<file path="src/rtl/des_key_schedule.sv">
// Sequential DES key schedule: PC-1 on accept, then one PC-2 subkey per cycle on a valid/ready
// stream. Optional key parity check is enabled by the DES_KS_PARITY_CHECK_EN macro.
module des_key_schedule #(
  parameter int unsigned ROUNDS     = 16,
  parameter logic [15:0] SHIFT_MASK = 16'h8103,
  parameter bit          RAW_CD     = 1'b0
) (
  input  logic        clk,
  input  logic        rst,
  input  logic [0:63] key_in,
  input  logic        decrypt,
  input  logic        key_valid,
  output logic        key_ready,
  output logic [0:47] k_out,
  output logic [3:0]  k_round,
  output logic        k_last,
  output logic        k_valid,
  input  logic        k_ready,
`ifdef DES_KS_PARITY_CHECK_EN
  output logic        parity_err,
`endif
  output logic        busy
);

  localparam logic [3:0] LastRound = 4'(ROUNDS - 1);

  localparam int unsigned Pc1Tbl [56] = '{
    57, 49, 41, 33, 25, 17,  9,  1, 58, 50, 42, 34, 26, 18,
    10,  2, 59, 51, 43, 35, 27, 19, 11,  3, 60, 52, 44, 36,
    63, 55, 47, 39, 31, 23, 15,  7, 62, 54, 46, 38, 30, 22,
    14,  6, 61, 53, 45, 37, 29, 21, 13,  5, 28, 20, 12,  4
  };

  localparam int unsigned Pc2Tbl [48] = '{
    14, 17, 11, 24,  1,  5,  3, 28, 15,  6, 21, 10,
    23, 19, 12,  4, 26,  8, 16,  7, 27, 20, 13,  2,
    41, 52, 31, 37, 47, 55, 30, 40, 51, 45, 33, 48,
    44, 49, 39, 56, 34, 53, 46, 42, 50, 36, 29, 32
  };

  function automatic logic [0:55] pc1(input logic [0:63] k);
    logic [0:55] r;
    logic [5:0]  idx;
    for (int i = 0; i < 56; i++) begin
      idx  = 6'(Pc1Tbl[i] - 1);
      r[i] = k[idx];
    end
    return r;
  endfunction

  function automatic logic [0:47] pc2(input logic [0:55] cd);
    logic [0:47] r;
    logic [5:0]  idx;
    for (int i = 0; i < 48; i++) begin
      idx  = 6'(Pc2Tbl[i] - 1);
      r[i] = cd[idx];
    end
    return r;
  endfunction

  // Index 0 is the MSB, so a left rotate moves bits toward index 0.
  function automatic logic [0:55] rotl(input logic [0:55] cd, input logic one);
    logic [0:27] c, d;
    c = cd[0:27];
    d = cd[28:55];
    if (one) return {c[1:27], c[0], d[1:27], d[0]};
    return {c[2:27], c[0:1], d[2:27], d[0:1]};
  endfunction

  function automatic logic [0:55] rotr(input logic [0:55] cd, input logic one);
    logic [0:27] c, d;
    c = cd[0:27];
    d = cd[28:55];
    if (one) return {c[27], c[0:26], d[27], d[0:26]};
    return {c[26:27], c[0:25], d[26:27], d[0:25]};
  endfunction

  typedef enum logic [0:0] {StIdle, StRun} state_e;

  state_e      state_q, state_d;
  logic [0:55] cd_q, cd_d, cd_next, key_cd;
  logic [0:47] kout_q, kout_d;
  logic [3:0]  round_q, round_d, round_inc;
  logic        dec_q, dec_d, dec_ok, accept, last;

  assign key_cd    = RAW_CD ? key_in[0:55] : pc1(key_in);
  assign dec_ok    = decrypt && (ROUNDS == 32'd16);
  assign accept    = key_valid && key_ready;
  assign last      = dec_q ? (round_q == 4'd0) : (round_q == LastRound);
  assign round_inc = round_q + 4'd1;

  always_comb begin
    state_d = state_q;
    cd_d    = cd_q;
    kout_d  = kout_q;
    round_d = round_q;
    dec_d   = dec_q;
    cd_next = cd_q;
    unique case (state_q)
      StIdle: begin
        if (key_valid) begin
          state_d = StRun;
          dec_d   = dec_ok;
          // Decrypt starts from C0D0 unrotated: the 16 shifts sum to 28, so C16D16 == C0D0.
          if (dec_ok) begin
            cd_next = key_cd;
            round_d = 4'd15;
          end else begin
            cd_next = rotl(key_cd, SHIFT_MASK[0]);
            round_d = 4'd0;
          end
          cd_d   = cd_next;
          kout_d = pc2(cd_next);
        end
      end
      StRun: begin
        if (k_ready) begin
          if (last) begin
            state_d = StIdle;
          end else begin
            if (dec_q) begin
              cd_next = rotr(cd_q, SHIFT_MASK[round_q]);
              round_d = round_q - 4'd1;
            end else begin
              cd_next = rotl(cd_q, SHIFT_MASK[round_inc]);
              round_d = round_inc;
            end
            cd_d   = cd_next;
            kout_d = pc2(cd_next);
          end
        end
      end
      default: state_d = StIdle;
    endcase
  end

  always_ff @(posedge clk or posedge rst) begin
    if (rst) begin
      state_q <= StIdle;
      cd_q    <= '0;
      kout_q  <= '0;
      round_q <= '0;
      dec_q   <= 1'b0;
    end else begin
      state_q <= state_d;
      cd_q    <= cd_d;
      kout_q  <= kout_d;
      round_q <= round_d;
      dec_q   <= dec_d;
    end
  end

  assign key_ready = (state_q == StIdle);
  assign k_valid   = (state_q == StRun);
  assign busy      = (state_q == StRun);
  assign k_out     = kout_q;
  assign k_round   = round_q;
  assign k_last    = k_valid && last;

`ifdef DES_KS_PARITY_CHECK_EN
  logic parity_q, parity_d, key_par_bad;

  // FIPS keys carry odd parity per byte; any even byte flags the key.
  always_comb begin
    key_par_bad = 1'b0;
    for (int b = 0; b < 8; b++) key_par_bad = key_par_bad | ~^key_in[8*b +: 8];
  end

  assign parity_d = accept ? (key_par_bad && !RAW_CD) : parity_q;

  always_ff @(posedge clk or posedge rst) begin
    if (rst) parity_q <= 1'b0;
    else     parity_q <= parity_d;
  end

  assign parity_err = parity_q;
`endif

endmodule

</file>
<file path="config.mk">
export PLATFORM = asap7
export DESIGN_NAME = des_key_schedule
export DESIGN_NICKNAME = d
export VERILOG_FILES = /design/src/rtl/des_key_schedule.sv
export SDC_FILE = /design/constraint.sdc
export NUM_CORES = 1
export LEC_CHECK = 0
export ABC_AREA = 1
export BUFFER_PORTS_ARGS = -buffer_cell BUFx4_ASAP7_75t_R
export CORE_UTILIZATION = 50
export CORNER = BC
export CTS_CLUSTER_SIZE = 10
export DETAILED_ROUTE_END_ITERATION = 10
export GPL_TIMING_DRIVEN = 0
export PLACE_DENSITY = 0.84
export RECOVER_POWER = 25
export SYNTH_ARGS = -nofsm -noshare
export SYNTH_HDL_FRONTEND = slang
export SYNTH_SLANG_ARGS = --single-unit
</file>
<file path="constraint.sdc">
# times in ps, capacitances in fF
create_clock -name clk -period 210 [get_ports clk]
set_input_delay 63 -clock clk [delete_from_list [all_inputs] [get_ports clk]]
set_output_delay 63 -clock clk [all_outputs]
set_load 2 [all_outputs]
</file>
# Word level (Yosys, flattened, before mapping)
# Memory sizes are Yosys's and may differ from the RTL's.
# Index checks and enable logic that the tools add are counted.
# W data, S select, Z words.
# word_totals
reg_bits,110
rom_bits,32
out_inout_bits,56
wordCells,57
memories,2
# op_classes
add_sub_neg,2
magnitude_cmp,2
n_eq_ne,4
n_mux,37
n_bitwise,1
n_reduce_logical,4
# mem_list
memory,words,word_bits,rd,rd_clocked_by_memory_dff,write_ports,line,rtl
(no name shown),16,1,1,0,0,125,"cd_next = rotl(cd_q, SHIFT_MASK[round_inc]);"
(no name shown),16,1,1,0,0,122,"cd_next = rotr(cd_q, SHIFT_MASK[round_q]);"
# op_table
cell,count
$mux W56,9
$mux W48,3
$pmux W56 S2,1
$pmux W48 S2,1
$mux W4,5
$mux W1,16
$lt A4 B5 Y1 const B,2
$pmux W4 S2,1
$ne A2 B2 Y1 const B,3
$add A4 B1 Y4 const B,1
$eq A4 B4 Y1 const B,1
$logic_not A4 Y1,1
$sub A4 B1 Y4 const B,1
$reduce_and A3 Y1,1
$pmux W1 S2,1
$reduce_and A2 Y1,1
$logic_and A1 B1 Y1,1
$not A1 Y1,1

# Longest topological paths before layout
# Gate-level depths: netlist of the first run.
# depth
ltp_word,13
ltp_mapped,10

# Worst setup path after synthesis of the first run
# Ideal clock, no wire load.
# synth_path
path_type,flip-flop to flip-flop
start,register round_q[1] (netlist: k_round[1])
end,register cd_q[10] (netlist bit)
t_arrival_ps,206.2
slack_ps,-11.5
stages_incl_launch_ff,9
n_path_buf,1
period_less_slack_ps,221.5
cell_sequence,DFFASRHQNx1 > NOR2x1 > NAND2x1 > NAND2x1 > AOI21x1 > NOR2x1 > BUFx2 > NOR2x1 > AOI21x1
# synth_between
elab_chain_cells,13
word_cells_on_any_way,26
cone_classes,add/sub (1); eq/ne (2); mux (19); reduce/logical (2); memory (2)
# synth_lines
element,line,rtl
start: declaration,83,"logic [3:0] round_q, round_d, round_inc;"
start signal: assignment,148,round_q <= round_d;
$add A4 B1 Y4,90,assign round_inc = round_q + 4'd1;
$mem_v2 Z16 W1,-,
$mux W1 (implied by the code),125,
$mux W1,66,"if (one) return {c[1:27], c[0], d[1:27], d[0]};"
$mux W1,121,if (dec_q) begin
$mux W1,118,if (last) begin
$mux W1,117,if (k_ready) begin
$mux W1,99,unique case (state_q)
$mux W56,67,"return {c[2:27], c[0:1], d[2:27], d[0:1]};"
$mux W56,121,
$mux W56,118,
$mux W56,117,
$pmux W56 S2,99,
end signal: assignment,140,cd_q <= '0;
end signal: assignment,146,cd_q <= cd_d;
end: declaration,81,"logic [0:55] cd_q, cd_d, cd_next, key_cd;"
# Several ways; a longest one is shown, not always the timed one. The select of a mux whose other input is x is not followed.
# A chain may end at the register's enable or synchronous reset.

# Worst setup path after layout of the first run
# layout_path
start,register round_q[3] (netlist: k_round[3])
end,output k_last
# layout_between
elab_chain_cells,3
word_cells_on_any_way,4
cone_classes,eq/ne (1); mux (1); reduce/logical (2)
# layout_lines
element,line,rtl
$eq A4 B4 Y1 or $logic_not A4 Y1 (tied branches),89,assign last = dec_q ? (round_q == 4'd0) : (round_q == LastRound);
$mux W1 *,89,
$logic_and A1 B1 Y1 *,158,assign k_last = k_valid && last;
end: declaration,16,"output logic k_last,"
# Mark *: on every way between the ends. The rest lies on a longest branch, timed or not.

==> metrics.md, run 1 <==
| Metric | Value |
|---|---|
| CP required | `147 ps` |
| Type of the worst setup path | `flip-flop to output pin` |
| Synth Instances | `1005` |
| Setup WS post-layout | `-41.7 ps` |
| Max stage delay on crit path | `55 ps` |
| Initial Utilization | `51.2%` |
| Max Fanout on Critical Path | `3` |
| Top cell type's share of synthesized area | `21.6%` |
| Post-synth cell types | `20` |
| M2 WL | `1.12 mm` |
| Post-synthesis compound-gate area fraction | `47.8%` |
| Detailed Route WL | `3.44 mm` |
| Syn Area/Cell | `0.122 sq um` |
| Gr usage total | `12.7%` |
| Startpoint Class | `flip-flop` |
| Final setup fails | `65` |
| Violated checks | `negative setup slack` |
| Antenna Cells | `0` |
| Starting DRT DRC Count | `224` |
| DR WL M4 | `407 um` |
| Max-Cap Viols | `0` |
| Simple-gate share of the synthesized area | `21.0%` |
| Non-Filler Instances | `1424` |
| Largest net degree at the start of global routing | `33` |
| Layout Cell Area excl Fill | `166 sq um` |
| Largest cells by area after synthesis | `OAI21x1, DFFASRHQNx1, AOI21x1` |
| Xor/xnor share of the synthesized area | `0.392%` |
| FP Rows | `57` |
| Vias in the first global route | `10000` |
| First-pass GRT wire length | `5.23 mm` |
| Cell Area, Synth | `123 sq um` |
| Max Slew Vio Count | `0` |
| Final setup skew | `3.18 ps` |
| Area Growth Syn to Fin | `35.2%` |
| RSZ-0062 raised after global routing | `true` |
| CTS Root Cell | `BUFx4` |
| DR WL M3 | `1.80 mm` |
| DP HPWL | `2.23 mm` |
| Status | `complete, but fails checks` |
| TritonCTS Buffers | `9` |
| Placeable Area | `240 sq um` |
| Pwr Density | `58400 nW/um^2` |
| Async set-or-reset flop fraction in the synthesized netlist | `100%` |
| Critical Path Most Common Cell | `NAND2x2` |
| Clock-pin slew of the registers on the worst-case setup and hold paths | `17 ps` |
| H-Tree Level Count | `3` |
| Die X | `17.7 um` |
| Hold WC Path Type | `primary input to flip-flop` |
| Peak supply drop | `19.2 mV` |
| Slowest CP cell | `DFFASRHQNx1` |
| Placed Area | `142 sq um` |
| Vias | `11100` |
| Worst skew pair latency | `49 ps` |
| CP Buf/Inv Count | `1` |
| Rel. slew slack | `27.8%` |
| CTS sink count | `62` |
| # hold bufs at CTS | `0` |
| Vias per cell | `7.80` |
| Antenna Violating Nets Remaining | `0` |
| Leakage power | `101 nW` |
| #FFs+latches synth | `62` |
| Largest area contributor in the netlist | `OAI21x1` |
| DR DRC count | `0` |
| Final hold violation count | `0` |
| Final min period | `252 ps` |
| DR WL/cell | `2.42 um` |
| Crit-path cells | `NOR2x1 > NAND2x2 > NAND2x2 > NAND2x2 > NOR2x1 > BUFx4f` |
| Most common cell in the synthesized netlist | `OAI21x1` |
| Worst hold margin | `32.7 ps` |
| Worst-case clock buffer depth | `2` |
| CP top delay family | `simple AND/OR/NAND/NOR gates` |
| Slew @ Worst Pin | `231 ps` |
| Share of layout cells above drive strength 1 | `49.0%` |
| Syn. warnings | `1` |
| GP Congestion | `0.577` |
| Crit share post-route | `120%` |
| Synth cell count leaders | `OAI21x1, AOI21x1, BUFx2, OA21x2, NOR2x1` |
| Placed insts | `1297` |
| Nets | `1376` |
| Die area | `312 sq um` |
| Fillcell total | `999` |
| Synthesized-area fraction occupied by adder cells | `0%` |
| Fmax | `3970 MHz` |
| Critical Path AT | `189 ps` |
| Most used flip-flop cell after synthesis | `DFFASRHQNx1` |
| CTS tree | `built` |
| Die height | `17.7 um` |
| Port-buffer cells | `116` |
| Seq/Total Area, Yosys | `19.1%` |
| Drt first pass iters | `4` |
| Largest family of logic cells by synthesized area | `compound AO/OA/AOI/OAI gates` |
| Boundary pin count | `125` |
| GRT overflow | `0` |
| Critical Path End Type | `output pin` |
final cells by class:
cell class              instances  area [sq um]  area share, %
repair buffers                229          24.4           14.7
multi-input cells             722          90.3           54.4
flip-flops and latches         62          23.5           14.2
tie cells                      62          2.71           1.63
well taps                     114          3.32           2.00
plain buffers                 155          15.9           9.57
clock buffers                  14          1.75           1.05
inverters                      66          4.21           2.54
cell families (layout without fill, tap and decap cells):
kind of cell / Yosys count / after routing
other: 1 / 62
DFF: 62 / 62
and+or+nand+nor: 200 / 201
xor gates and xnor gates: 3 / 3
AOI/OAI and AO/OA: 518 / 518
buffers and inverters: 221 / 464
sequential cells by signal (all words and copies together), names as in the netlist:
signal   count
cd_q        55
dec_q        1
busy         1
k_out        1
k_round      4
power breakdown:
| group | total (W) | switching, W | internal [W] |
|---|---|---|---|
| logic | 0.00833 | 0.00473 | 0.00360 |
| clock network | 0.000379 | 0.000175 | 0.000204 |
| registers | 0.000989 | 0.000144 | 0.000844 |
| total | 0.00970 | 0.00505 | 0.00465 |
timing repair:
item	4_1_cts	5_1_grt
resized for setup	279	55
endpoints found under the setup margin	114	85
gates cloned	10	1
pin swaps	10	4
setup buffers	60	43
path summary, 6_finish.rpt:
path | cells after the start | to | from | slack (ps)
max | 6 | k_last | k_round[3]$_DFFE_PP0P_ | -42
min | 2 | busy$_DFF_PP0_ | key_valid | 33
max reg2reg | 11 | cd_q[25]$_DFFE_PP0P_ | k_round[0]$_DFFE_PP0P_ | -24
min reg2reg | 3 | cd_q[53]$_DFFE_PP0P_ | cd_q[53]$_DFFE_PP0P_ | 62
max in group asynchronous | 3 | cd_q[53]$_DFFE_PP0P_ | rst | 46
min in group asynchronous | 2 | cd_q[32]$_DFFE_PP0P_ | rst | 68
per-stage QoR:
stage                     total power (W)  setup WS, ps  TNS, ps  utilization [%]
final                             0.00970         -41.7    -1270             69.2
after global placement            0.00754         -27.6    -2394             58.8
after global routing              0.00996         -47.0    -1522             69.2
after CTS                         0.00910         -36.7     -502             66.5
after detailed placement          0.00763         -29.7    -1416             59.0
after floorplan                   0.00663         -4.18     -116                -
metal layers:
layer / track usage [%] / up-vias / part of all wire [%]
M7: 0 / - / 0
M6: 0 / 0 / 0.12
M5: 2.89 / 2 / 3.1
M4: 3.01 / 116 / 12
M3: 26.6 / 905 / 52
M2: 28.8 / 6127 / 33
M1: - / 3955 / -
cells in the final DEF, fill, tap and decap left out, drive strengths merged:
cell and count:
NOR2 70, BUF 398, OA21 113, AO21 3, OA22 1, NOR3 57
AOI21 173, TIEHI 62, AND3 2, XOR2 3, NAND2 12, OAI21 228
NAND3 56, INV 66, AND2 4, DFFASRHQN 62
No activity file was read; power rests on OpenSTA's default activity.
==> inputs of run 2 (changes only) <==
CELL_PAD_IN_SITES_DETAIL_PLACEMENT = 1   (was unset)
CELL_PAD_IN_SITES_GLOBAL_PLACEMENT = 2   (was unset)
CORE_UTILIZATION = 35   (was 50)
PLACE_DENSITY = 0.89   (was 0.84)
==> metrics.md, run 2 (synthesis results as in run 1) <==
| Metric | Value |
|---|---|
| Max Slew Vio Count | `0 (unchanged)` |
| Most frequent cells in the layout | `OAI21x1, AOI21x1, BUFx4` |
| CTS tree | `built` |
| Worst hold margin | `32.0 ps (-0.715 ps)` |
| Max-Cap Viols | `0 (unchanged)` |
| Status | `complete, but fails checks` |
| Reg2reg start | `k_round[3]$_DFFE_PP0P_` |
| Max Fanout on Critical Path | `3 (unchanged)` |
| First-pass GRT wire length | `5.35 mm (+2.3%)` |
| Boundary pin count | `125 (unchanged)` |
| Worst skew pair latency | `51 ps (+2 ps)` |
| Vias | `10700 (-3.7%)` |
| DR WL/cell | `2.52 um (+4.4%)` |
| Crit share post-route | `120% (-0.31 points)` |
| Area Growth Syn to Fin | `34.7%` |
| Gr usage total | `9.75% (-2.9 points)` |
| DR WL M3 | `1.94 mm (+7.4%)` |
| Rel. slew slack | `34.6% (+6.8 points)` |
| Hold_sp | `key_valid` |
| Die height | `20.7 um (+17%)` |
| Final setup fails | `65 (unchanged)` |
| Commonest non-fill, non-tap cell in the layout | `OAI21x1` |
| TritonCTS Buffers | `9 (unchanged)` |
| Clock-pin slew of the registers on the worst-case setup and hold paths | `19 ps (+2 ps)` |
| H-Tree Level Count | `3 (unchanged)` |
| DR DRC count | `0 (unchanged)` |
| Reg with most FFs | `cd_q` |
| Hold WC Path Type | `primary input to flip-flop` |
| Share of layout cells above drive strength 1 | `46.3% (-2.7 points)` |
| Vias per cell | `7.39 (-5.3%)` |
| Layout Cell Area excl Fill | `166 sq um (-0.35%)` |
| CP required | `147 ps (about the same)` |
| Vias in the first global route | `9897 (-1.2%)` |
| Final setup skew | `3.66 ps (+0.483 ps)` |
| Initial Utilization | `35.3% (-16 points)` |
| Worst-case clock buffer depth | `2 (unchanged)` |
| Die X | `20.7 um (+17%)` |
| Critical Path AT | `188 ps (about the same)` |
| Antenna Cells | `0 (unchanged)` |
| Antenna Violating Nets Remaining | `0 (unchanged)` |
| CTS sink count | `62 (unchanged)` |
| Final hold violation count | `0 (unchanged)` |
| GRT overflow | `0 (unchanged)` |
| Placed Area | `142 sq um (+0.49%)` |
| Worst R2R Path Depth | `10 (-1)` |
| Startpoint Class | `flip-flop` |
| CTS Root Cell | `BUFx4` |
| Largest net degree at the start of global routing | `37 (+12%)` |
| DR WL M4 | `266 um (-35%)` |
| Detailed Route WL | `3.65 mm (+6.1%)` |
| Final min period | `251 ps (-0.655 ps)` |
| Type of the worst setup path | `flip-flop to output pin` |
| Worst reg-to-reg setup slack | `-20 ps (+5 ps)` |
| Worst Hold Path EP | `busy$_DFF_PP0_` |
| R2r endpoint | `cd_q[48]$_DFFE_PP0P_` |
| Slew @ Worst Pin | `209 ps (-21.7 ps)` |
| Starting DRT DRC Count | `190 (-15%)` |
| Pwr Density | `57700 nW/um^2 (-1.1%)` |
| Violated checks | `negative setup slack` |
| M2 WL | `1.37 mm (+23%)` |
| FP Rows | `69 (+21%)` |
| Leakage power | `101 nW (about the same)` |
| DP HPWL | `2.52 mm (+13%)` |
| Critical Path End Type | `output pin` |
| Drt first pass iters | `4 (unchanged)` |
| Final Util | `47.5% (-22 points)` |
| Peak supply drop | `12.8 mV (-33%)` |
| GP Congestion | `0.568 (-1.5%)` |
| RSZ-0062 raised after global routing | `true` |
| Nets | `1375 (-0.073%)` |
| Max FFs per register | `55 (unchanged)` |
| Pwr Total | `0.00956 W (-1.4%)` |
| Die area | `430 sq um (+38%)` |
| Placeable Area | `348 sq um (+45%)` |
| Port-buffer cells | `116 (unchanged)` |
| Hold Path Cell Cnt | `2 (unchanged)` |
| Setup WS post-layout | `-41.1 ps (+0.655 ps)` |
| Fmax | `3980 MHz (+0.26%)` |
==> run 2: cell count changes in the layout (fill, tap and decap cells not counted), moves of 4 or more <==
cell     delta
INVx2       +9
BUFx12f     +5
INVx3       -6
BUFx4f      +4
NAND2x2     +5
NOR2x2     -46
NOR2x1     +45
NAND2x1     -5
BUFx2       -5
==> run 2: timing repair <==
action,CTS,global route
setup endpoints to repair,115,69
hold buffers,0,0
pin swaps,85,25
cloned,0,10
setup buffers,71,34
resized for setup,197,117
==> run 2: area by class of cell <==
class	instances	area, sq um
sequential	62	23.5
fill	2280	183
timing repair buffer	229	24.0
tap	138	4.02
buffer	155	17.2
inverter	66	4.13
tie	62	2.71
clock buffer	13	1.68
multi-input combinational	721	88.1
clock inverter	2	0.160
==> run 2: through the flow <==
stage / setup slack, ps / instances / TNS, ps
5_1_grt: -47.1 / 1448 / -1328
4_1_cts: -41.2 / 1407 / -414
6_report: -41.1 / 1448 / -934
2_1_floorplan: -4.18 / 1066 / -116
3_5_place_dp: -34.7 / 1321 / -1778
3_3_place_gp: -32.8 / 1320 / -3209
==> run 2: how the worst max path moves through the flow <==
stage / startpoint / end / slack [ps]
finish: k_round[3]$_DFFE_PP0P_ / k_last / -41
global route: k_round[3]$_DFFE_PP0P_ / k_last / -47
CTS: k_round[0]$_DFFE_PP0P_ / k_last / -41
detailed placement: key_valid / cd_q[42]$_DFFE_PP0P_ / -35
global placement: busy$_DFF_PP0_ / cd_q[41]$_DFFE_PP0P_ / -33
floorplan: k_round[1]$_DFFE_PP0P_ / cd_q[20]$_DFFE_PP0P_ / -4
==> run 2: worst max-delay path, cell delays in order (launching register included) <==
cell	delay, ps
DFFASRHQNx1	55
NOR2x1	23
NAND2x2	15
NAND2x2	10
NAND2x2	11
NOR2x1	9
BUFx4f	16
==> run 2: report_power, final <==
part | switching [W] | internal (W)
Combinational | 0.00463 | 0.00356
Clock | 0.000189 | 0.000203
Sequential | 0.000134 | 0.000843
==> run 2: layer usage <==
| metal | vias to the layer above | track usage [%] | part of all wire [%] |
|---|---|---|---|
| M7 | - | 0 | 0 |
| M6 | 0 | 0 | 0 |
| M5 | 0 | 1.71 | 2.1 |
| M4 | 90 | 1.65 | 7.3 |
| M3 | 511 | 21.0 | 53 |
| M2 | 6144 | 22.6 | 38 |
| M1 | 3952 | - | - |
==> inputs of run 3 (changes only) <==
==> constraint.sdc (replaced) <==
# times in ps, capacitances in fF
create_clock -name clk -period 210 [get_ports clk]
set_input_delay 42 -clock clk [delete_from_list [all_inputs] [get_ports clk]]
set_output_delay 42 -clock clk [all_outputs]
set_load 2 [all_outputs]
==> metrics.md, run 3 (synthesis results as in run 1) <==
| Metric | Value |
|---|---|
| First-pass GRT wire length | `5.27 mm (-1.6%)` |
| Nets | `1333 (-3.1%)` |
| Type of the worst setup path | `flip-flop to flip-flop` |
| Vias | `10400 (-3.0%)` |
| Worst-case clock buffer depth | `2 (unchanged)` |
| Boundary pin count | `125 (unchanged)` |
| Sw frac | `52.2% (+0.41 points)` |
| Drt first pass iters | `6 (+2)` |
| H-Tree Level Count | `3 (unchanged)` |
| Port-buffer cells | `116 (unchanged)` |
| Sw power | `0.00490 W (-0.99%)` |
| Crit-path cells | `BUFx3 > AND2x4 > AO21x2 > BUFx3 > AOI21x1 > BUFx6f > BUFx12f > NOR3x1 > AOI21x1` |
| Max FFs per register | `55 (unchanged)` |
| Crit share post-route | `109% (-11 points)` |
| Setup crit start | `k_round[1]$_DFFE_PP0P_` |
| Fillcell total | `2266 (-0.61%)` |
| Die height | `20.7 um (unchanged)` |
| GP Congestion | `0.561 (-1.2%)` |
| Max Fanout on Critical Path | `5 (+2)` |
| Final min period | `229 ps (-22.3 ps)` |
| Combinational power share | `85.5% (-0.2 points)` |
| FP Rows | `69 (unchanged)` |
| Slew @ Worst Pin | `214 ps (+4.42 ps)` |
| Pwr Density | `58000 nW/um^2 (+0.39%)` |
| Reg with most FFs | `cd_q` |
| Final Util | `46.5% (-1.0 points)` |
| Critical Path AT | `264 ps (+76 ps)` |
| CP required | `245 ps (+98 ps)` |
| Vias in the first global route | `9690 (-2.1%)` |
| Share of layout cells above drive strength 1 | `43.7% (-2.6 points)` |
| TritonCTS Buffers | `9 (unchanged)` |
| Starting DRT DRC Count | `158 (-17%)` |
| Final setup skew | `3.33 ps (-0.328 ps)` |
| Most frequent cells in the layout | `OAI21x1, AOI21x1, BUFx4` |
| CTS tree | `built` |
| DP HPWL | `2.51 mm (-0.17%)` |
| M2 WL | `1.37 mm (-0.22%)` |
| Max Slew Vio Count | `0 (unchanged)` |
| Die area | `430 sq um (unchanged)` |
| Violated checks | `negative setup slack` |
| Vias per cell | `7.38 (-0.15%)` |
| Max stage delay on crit path | `49 ps (-6 ps)` |
| Critical Path End Type | `flip-flop` |
| Antenna Violating Nets Remaining | `0 (unchanged)` |
| Commonest non-fill, non-tap cell in the layout | `OAI21x1` |
| Reg2reg start | `k_round[1]$_DFFE_PP0P_` |
| Rel. slew slack | `33.2% (-1.4 points)` |
| Status | `complete, but fails checks` |
| CP Buf/Inv Count | `4 (+3)` |
| DR WL M4 | `253 um (-4.9%)` |
| Hold_sp | `key_valid` |
| DR WL/cell | `2.53 um (about the same)` |
| Leakage power | `96.6 nW (-4.5%)` |
| DR WL M3 | `1.84 mm (-4.9%)` |
| Layout Cell Area excl Fill | `162 sq um (-2.1%)` |
| Worst reg-to-reg setup slack | `-19 ps (about the same)` |
| CP endpoint | `cd_q[33]$_DFFE_PP0P_` |
| DR DRC count | `0 (unchanged)` |
| Seq pwr share | `10.0% (-0.2 points)` |
| Placed Area | `142 sq um (about the same)` |
| Gr usage total | `9.60% (-0.15 points)` |
| Antenna Cells | `0 (unchanged)` |
| CP top delay family | `buffers and inverters` |
| Clock network power share | `4.5% (+0.4 points)` |
| Int Pwr | `0.00448 W (-2.6%)` |
| Placeable Area | `348 sq um (unchanged)` |
| Hold WC Path Type | `primary input to flip-flop` |
| Largest net degree at the start of global routing | `36 (-2.7%)` |
| Slowest CP cell | `DFFASRHQNx1` |
| GRT overflow | `0 (unchanged)` |
| Peak supply drop | `12.9 mV (+0.72%)` |
| # hold bufs at CTS | `0 (unchanged)` |
| Max-Cap Viols | `0 (unchanged)` |
| CTS sink count | `62 (unchanged)` |
| Startpoint Class | `flip-flop` |
| Die X | `20.7 um (unchanged)` |
| Worst R2R Path Depth | `9 (-1)` |
| Critical path depth | `9 (+3)` |
| Setup TNS | `-895 ps (+38.5 ps)` |
| Clock-pin slew of the registers on the worst-case setup and hold paths | `18 ps (about the same)` |
| Initial Utilization | `35.3% (unchanged)` |
| Fmax | `4370 MHz (+9.7%)` |
| CTS Root Cell | `BUFx4` |
| Final setup fails | `62 (-4.6%)` |
| RSZ-0062 raised after global routing | `true` |
| Worst skew pair latency | `49 ps (about the same)` |
| Area Growth Syn to Fin | `31.8%` |
| Final hold violation count | `0 (unchanged)` |
| Setup WS post-layout | `-18.8 ps (+22.3 ps)` |
| Detailed Route WL | `3.55 mm (-2.8%)` |
| R2r endpoint | `cd_q[33]$_DFFE_PP0P_` |
-- run 3: changes by cell type in the layout (fill, tap and decap cells not counted), sizes merged --
| cell | previous run | this run |
|---|---|---|
| INV | 68 | 67 |
| BUF | 397 | 356 |
-- run 3: power groups by stage --
stage | clock network [W] | logic, W | registers, W
after floorplan | 0 | 0.00569 | 0.000939
after global placement | 0 | 0.00669 | 0.000943
after detailed placement | 0 | 0.00676 | 0.000943
after CTS | 0.000425 | 0.00728 | 0.000915
after global routing | 0.000441 | 0.00834 | 0.000948
final | 0.000422 | 0.00803 | 0.000939
-- run 3: layout make-up --
cell class | count | area, sq um | share of cell area (%)
multi-input cells | 721 | 90.0 | 55.6
flip-flops and latches | 62 | 23.5 | 14.5
repair buffers | 187 | 20.0 | 12.3
plain buffers | 155 | 16.2 | 10.0
well taps | 138 | 4.02 | 2.48
inverters | 66 | 3.48 | 2.15
tie cells | 62 | 2.71 | 1.67
clock buffers | 14 | 1.92 | 1.19
clock inverters | 1 | 0.0875 | 0.0540
-- run 3: routing by layer --
metal,part of all wire [%],global-route usage (%),up-vias
M3,52,20.3,486
M1,-,-,3854
M7,0,0,-
M5,2.4,2.22,2
M6,0,0,0
M2,39,21.8,5931
M4,7.1,2.12,98
-- run 3: how the worst min path moves through the flow --
stage          slack [ps]  depth (start not counted)                     end
2_1_floorplan          46                          1          busy$_DFF_PP0_
3_3_place_gp           60                          3  k_round[0]$_DFFE_PP0P_
3_5_place_dp           62                          3    cd_q[42]$_DFFE_PP0P_
4_1_cts                10                          2          busy$_DFF_PP0_
5_1_grt                 9                          2          busy$_DFF_PP0_
6_report               12                          2          busy$_DFF_PP0_
-- run 3: through the flow --
step                      hold slack, ps  std cells  power [W]  setup WS [ps]
after global placement              60.4       1320    0.00763          -30.6
final                               12.4       1406    0.00939          -18.8
after floorplan                     46.5       1066    0.00663          -2.85
after global routing                8.97       1406    0.00973          -24.7
after CTS                           9.94       1361    0.00862          -22.6
after detailed placement            62.0       1321    0.00770          -34.7
-- run 3: repair_timing --
item                                    4_1_cts  5_1_grt
pin swaps                                    12       25
endpoints found under the setup margin       64       72
cloned                                        4        9
setup buffers                                21       36
resized for setup                           129      118
